### src/rtl/tone_meter.sv
// tone_meter: measures rise-to-rise period and high time of a square wave in CLK cycles
// and flags loss of tone. Optional period matcher enabled by TONE_METER_MATCH_EN.
module tone_meter #(
  parameter int unsigned WIDTH   = 32,
  parameter int unsigned TIMEOUT = 1000000
) (
  input  logic             CLK,
  input  logic             reset,
  input  logic             tone_in,
`ifdef TONE_METER_MATCH_EN
  input  logic [WIDTH-1:0] expected,
  input  logic [WIDTH-1:0] tolerance,
  output logic             locked,
`endif
  output logic [WIDTH-1:0] period,
  output logic [WIDTH-1:0] high_time,
  output logic             period_valid,
  output logic             no_tone
);

  localparam logic [WIDTH-1:0] TimeoutVal = WIDTH'(TIMEOUT);
  localparam logic [WIDTH-1:0] Ones       = '1;
  localparam logic [WIDTH-1:0] One        = WIDTH'(1);

  typedef enum logic [0:0] {StIdle, StArmed} state_e;

  state_e           state_q, state_d;
  logic             s1_q, s2_q, s3_q;
  logic             rise;
  logic             measure;
  logic             expire;
  logic [WIDTH-1:0] cnt_q, cnt_d;
  logic [WIDTH-1:0] hcnt_q, hcnt_d;
  logic [WIDTH-1:0] period_q, period_d;
  logic [WIDTH-1:0] high_q, high_d;
  logic             valid_q, valid_d;
  logic             no_tone_q, no_tone_d;

  // s1/s2 synchronise the pin; s3 delays s2 for edge detection.
  always_ff @(posedge CLK) begin
    if (reset) begin
      s1_q <= 1'b0;
      s2_q <= 1'b0;
      s3_q <= 1'b0;
    end else begin
      s1_q <= tone_in;
      s2_q <= s1_q;
      s3_q <= s2_q;
    end
  end

  assign rise    = s2_q & ~s3_q;
  assign measure = (state_q == StArmed) & rise;
  // A rise on the timeout cycle wins, so expiry requires no rise.
  assign expire  = (state_q == StArmed) & ~rise & (cnt_q == TimeoutVal);

  always_comb begin
    state_d   = state_q;
    cnt_d     = cnt_q;
    hcnt_d    = hcnt_q;
    period_d  = period_q;
    high_d    = high_q;
    valid_d   = 1'b0;
    no_tone_d = no_tone_q;

    if (rise) begin
      cnt_d  = One;
      hcnt_d = One;
    end else begin
      if (cnt_q != Ones) cnt_d = cnt_q + One;
      if (s2_q && (hcnt_q != Ones)) hcnt_d = hcnt_q + One;
    end

    case (state_q)
      StIdle: begin
        if (rise) state_d = StArmed;
      end
      StArmed: begin
        if (measure) begin
          period_d  = cnt_q;
          high_d    = hcnt_q;
          valid_d   = 1'b1;
          no_tone_d = 1'b0;
        end else if (expire) begin
          state_d   = StIdle;
          no_tone_d = 1'b1;
        end
      end
      default: state_d = StIdle;
    endcase
  end

  always_ff @(posedge CLK) begin
    if (reset) begin
      state_q   <= StIdle;
      cnt_q     <= '0;
      hcnt_q    <= '0;
      period_q  <= '0;
      high_q    <= '0;
      valid_q   <= 1'b0;
      no_tone_q <= 1'b1;
    end else begin
      state_q   <= state_d;
      cnt_q     <= cnt_d;
      hcnt_q    <= hcnt_d;
      period_q  <= period_d;
      high_q    <= high_d;
      valid_q   <= valid_d;
      no_tone_q <= no_tone_d;
    end
  end

  assign period       = period_q;
  assign high_time    = high_q;
  assign period_valid = valid_q;
  assign no_tone      = no_tone_q;

`ifdef TONE_METER_MATCH_EN
  logic [1:0]       hit_q, hit_d;
  logic             locked_q, locked_d;
  logic [WIDTH-1:0] diff;
  logic             match;

  always_comb begin
    diff     = (cnt_q >= expected) ? (cnt_q - expected) : (expected - cnt_q);
    match    = (diff <= tolerance);
    hit_d    = hit_q;
    locked_d = locked_q;
    if (measure) begin
      if (match) begin
        hit_d    = (hit_q == 2'd3) ? 2'd3 : hit_q + 2'd1;
        locked_d = (hit_q >= 2'd2);
      end else begin
        hit_d    = 2'd0;
        locked_d = 1'b0;
      end
    end else if (expire) begin
      hit_d    = 2'd0;
      locked_d = 1'b0;
    end
  end

  always_ff @(posedge CLK) begin
    if (reset) begin
      hit_q    <= 2'd0;
      locked_q <= 1'b0;
    end else begin
      hit_q    <= hit_d;
      locked_q <= locked_d;
    end
  end

  assign locked = locked_q;
`endif

endmodule

### config.mk
export PLATFORM = ihp-sg13g2
export DESIGN_NAME = tone_meter
export DESIGN_NICKNAME = d
export VERILOG_FILES = /design/src/rtl/tone_meter.sv
export SDC_FILE = /design/constraint.sdc
export NUM_CORES = 1
export LEC_CHECK = 0
export ABC_AREA = 1
export BUFFER_PORTS_ARGS = -buffer_cell sg13g2_buf_2
export CAP_MARGIN = 20
export CORE_MARGIN = 20
export CORE_UTILIZATION = 50
export CTS_BUF_LIST = sg13g2_buf_8
export CTS_CLUSTER_DIAMETER = 60
export DETAILED_ROUTE_END_ITERATION = 7
export PLACE_DENSITY = 0.72
export SLEW_MARGIN = 5
export SYNTH_ARGS = -nofsm -noshare
export SYNTH_HDL_FRONTEND = slang
export SYNTH_SLANG_ARGS = --single-unit
### constraint.sdc
create_clock -name CLK -period 5.86 [get_ports CLK]
set_clock_uncertainty 0.15 [all_clocks]
set_input_delay 0 -clock CLK [delete_from_list [all_inputs] [get_ports CLK]]
set_output_delay 0 -clock CLK [all_outputs]
set_load 0.1 [all_outputs]
### Word level (Yosys, flattened, before mapping)

Index checks and enable logic that the tools add are counted.

* bits in registers: 134
* output and inout port bits: 66
* logic and storage cells: 43

* add/subtract/negate cells: 2
* equal/unequal tests: 3
* multiplexer cells: 11
* bitwise logic cells: 7
* reductions and logical operators: 8

Operator list (number)
* adder 32 x 1 -> 32 bit (second input constant): 2
* != test 32 bit (second input constant): 2
* == test 32 x 20 -> 1 bit (second input constant): 1
* 2-to-1 mux 1 bit: 10
* nonzero test 2 bit: 3
* AND 1 bit: 4
* AND reduction 2 bit: 2
* OR reduction 2 bit: 2
* inverter 1 bit: 3
* case mux 1 bit (2 select lines): 1
* logical AND 1 bit: 1

### Logic depth before layout (Yosys ltp)

* depth in word-level cells: 8
* depth in mapped cells: 18
* depth with buffers taken out: 14

### Least setup slack after synthesis

No wires, ideal clock.

* path type: reg-to-reg
* start: register hcnt_q[0]
* end: register hcnt_q[20]
* setup time: 0.119 ns
* arrival: 1.705 ns
* path slack: 3.886 ns
* stages on the path, launching flop included: 19
* period minus slack after synthesis: 1.974 ns
* cell sequence: dfrbpq_1 nand2_2 nor2b_2 nand4_1 buf_4 nor3_2 nand4_1 nor3_2 nand3_1 nor3_2 nand3_1 buf_4 nand2_2 buf_8 inv_8 buf_16 nand2_1 nand2_2 nor2_2

* longest elaborated chain between the ends: 2
* elaborated cells on any way between the ends: 3
* classes of those cells: add/sub (1); eq/ne (1); reduce/logical (1)

Ends and longest elaborated chain
* from (decl): line 33 `logic [WIDTH-1:0] hcnt_q, hcnt_d;`
* from (signal assigned): line 105 `hcnt_q <= hcnt_d;`
* parallel branches: the longest is 2 deep, another holds adder 32 x 1 -> 32 bit

Several ways; the timed one is not identified.
A chain may end at the register's enable or synchronous reset.

### Worst setup path in the final report

* start: register hcnt_q[0]
* end: register hcnt_q[16]

Same word-level chain as after synthesis.

==> flow_summary.json <==
{
  "drt-total-wl_mm": 20.1,
  "core.rowCount": 38,
  "internal_power_mw": 1.88,
  "switching_power_mw": 0.357,
  "fmax_mhz": 351,
  "hp-class": "reg -> reg",
  "cts_root_buf": "buf_8",
  "cp-end-kind": "flip-flop",
  "n_antenna_cell": 0,
  "max_slew.worst_pin.slew_ps": 362,
  "final.setup.tns_ps": 0,
  "synth_cell_types": 27,
  "cts_made_buffers": 49,
  "cp_max_fo": 8,
  "route.detailed.drc": 0,
  "drive_gt1_share_pct": 13.5,
  "crit_arrival_ps": 2870,
  "yosys.area.top_type": "dfrbpq_1",
  "p_total_mw": 2.23,
  "cts_max_level": 5,
  "coreArea_mm2": 0.0214,
  "final_hold_viol_count": 0,
  "ys.flop_type": "dfrbpq_1",
  "drtAntennaViolNets": 0,
  "dieArea_mm2": 0.0358,
  "total_leakage_power_nw": 534,
  "drv_cap": 0,
  "period_needed_ps": 2850,
  "nets": 950,
  "drv_fanout": 1,
  "critical_path_class": "reg -> reg",
  "grt_pass1_vias": 5242,
  "clock_latency_ps": 300,
  "ys_warn_count": 1,
  "die_y_um": 189,
  "place_congestion": 0.492,
  "synth_most_common_cell": "dfrbpq_1",
  "dr.pass1.iters": 4,
  "grt_use_total_pct": 7.59,
  "yosys.area_share.xor_xnor_pct": 1.43,
  "path_clk_slew_ps": 20,
  "outcome": "finished with violations",
  "p_seq_share_pct": 56.1,
  "antenna_found_initial": 0,
  "avgSynthCellArea_um2": 16.4,
  "yosys-top-cells-area": "dfrbpq_1 59%, a21oi_1 10%, nand2_1 6.7%",
  "synth-compound-area-share_pct": 15.9,
  "overflow": 0,
  "peakVddDrop_mv": 1.59,
  "pwr-share-clk_pct": 40.9,
  "holdWs_ps": 119,
  "ys_ff_latch": 134,
  "die_x_um": 189,
  "failed_checks": "fanout limit",
  "cts_tree": "built",
  "syn_area_mm2": 0.0112,
  "drt_iter0_drc": 263,
  "io_pins": 69,
  "synthCells": 681,
  "dp_hpwl_mm": 15.1,
  "setup_violations": 0,
  "start_kind": "flip-flop",
  "cts_sinks": 134,
  "synth_comb_area_leader": "compound AO/OA/AOI/OAI gates",
  "maxSlewHeadroom_pct": 85.6,
  "yosysTopAreaCellShare_pct": 58.9,
  "powerDensity_mw_per_mm2": 160,
  "p_comb_share_pct": 3.0,
  "syn_to_final_growth_pct": 25.1,
  "grt_pass1_wl_mm": 32.3,
  "switching_share_pct": 16.0,
  "nWellTaps": 0,
  "period_share_pct": 48.6,
  "ys_seq_area_share_pct": 58.9,
  "synth_mux_area_share_pct": 0,
  "num_vias": 5098,
  "initial_utilization_pct": 52.2,
  "via_per_inst": 5.36,
  "cp.required_ps": 5880,
  "io_buffer_count": 68,
  "wl_per_cell_um": 21.1,
  "synth-simple-area-share_pct": 15.8,
  "drv_slew": 0,
  "clockBufferDepth": 3,
  "yosys-top-cells-count": "134 x dfrbpq_1, 124 x a21oi_1, 103 x nand2_1, 91 x inv_1, 71 x o21ai_1",
  "rsz0062_at_grt": "no",
  "grt_max_degree": 17
}
placed cells by master, fill, tap and decap left out:
| cell | netlist | final |
|---|---|---|
| nand2_1 | 103 | 103 |
| nor2_2 | 2 | 2 |
| inv_1 | 91 | 97 |
| nor3_1 | 10 | 10 |
| and3_1 | 2 | 2 |
| inv_8 | 1 | 1 |
| dfrbpq_1 | 134 | 134 |
| nor3_2 | 4 | 4 |
| nor4_1 | 7 | 7 |
| nor2b_1 | 6 | 6 |
| xnor2_1 | 11 | 11 |
| nand3_1 | 18 | 18 |
| a21oi_1 | 124 | 124 |
| nand2b_1 | 6 | 6 |
| nor2_1 | 31 | 31 |
| and2_1 | 1 | 1 |
| tiehi | 1 | 134 |
| buf_1 | 28 | 49 |
| dlygate4sd3_1 | 0 | 3 |
| nand4_1 | 14 | 14 |
| o21ai_1 | 71 | 71 |
| nand3b_1 | 2 | 2 |
| buf_2 | 3 | 68 |
| buf_8 | 2 | 49 |
| nor2b_2 | 1 | 1 |
| nand2_2 | 3 | 3 |
power by group through the flow:
stage	sequential [mW]	combinational, mW	clock (mW)
global placement	1.26	0.0628	0
CTS	1.25	0.0653	0.921
finish	1.25	0.0666	0.915
global route	1.25	0.0739	0.965
detailed placement	1.26	0.0637	0
floorplan	1.28	0.0333	0
per-stage QoR:
step / setup WS (ps) / instances / util, % / area [um2]
2_1_floorplan: 3890 / 814 / - / 12100
3_3_place_gp: 3160 / 893 / 59.5 / 12700
3_5_place_dp: 3040 / 893 / 59.5 / 12700
4_1_cts: 3030 / 951 / 65.2 / 13900
5_1_grt: 2750 / 951 / 65.2 / 13900
6_report: 3010 / 951 / 65.2 / 13900
cell type report:
class / count / area, um2
inverter: 92 / 513
multi-input combinational: 416 / 3690
tie: 134 / 973
fill: 1086 / 7430
timing repair buffer: 120 / 1020
clock inverter: 6 / 32.7
clock buffer: 49 / 1160
sequential: 134 / 6560
cell families (layout without fill, tap and decap cells):
| kind of cell | after synthesis | after routing |
|---|---|---|
| xor gates and xnor gates | 11 | 11 |
| DFF | 134 | 134 |
| buffers and inverters | 130 | 267 |
| and+or+nand+nor | 210 | 210 |
| AOI/OAI and AO/OA | 195 | 195 |
| other | 1 | 134 |
per-layer routing:
| layer | global-route usage, % | share of wire [%] | wire, um |
|---|---|---|---|
| Metal3 | 11.0 | 39 | 7860 |
| Metal4 | 0.136 | 2.0 | 396 |
| Metal2 | 20.4 | 59 | 11800 |
| Metal5 | 0 | 0.0050 | 1 |
final timing paths:
check / slack, ps / endpoint / cells past startpoint / start
worst max register to register: 3010 / hcnt_q[16]$_SDFFE_PP0P_ / 14 / hcnt_q[0]$_SDFFE_PP0P_
worst min-delay path: 120 / s2_q$_SDFF_PP0_ / 1 / s1_q$_SDFF_PP0_
worst min register to register: 120 / s2_q$_SDFF_PP0_ / 1 / s1_q$_SDFF_PP0_
worst max-delay path: 3010 / hcnt_q[16]$_SDFFE_PP0P_ / 14 / hcnt_q[0]$_SDFFE_PP0P_
flip-flops by register name, indices dropped and copies added (netlist names), 32 cells and up:
register	cells
cnt_q	32
hcnt_q	32
high_time	32
period	32
worst max-delay path: stages (launching register included):
cell and delay [ps]:
dfrbpq_1 200, nand2_2 80, nor2b_2 90, nand4_1 330, nor3_2 130, nand4_1 170, nor3_2 190, nand3_1 180
nor3_2 170, nand3_1 270, nand2_2 170, buf_1 210, buf_1 200, o21ai_1 80, a21oi_1 80
what timing repair did:
action,in CTS,in global routing
gates resized for setup,0,0
hold buffers,3,0
endpoints found under the hold margin,13,0
setup buffers,0,0
(Power assumes the default switching activity.)
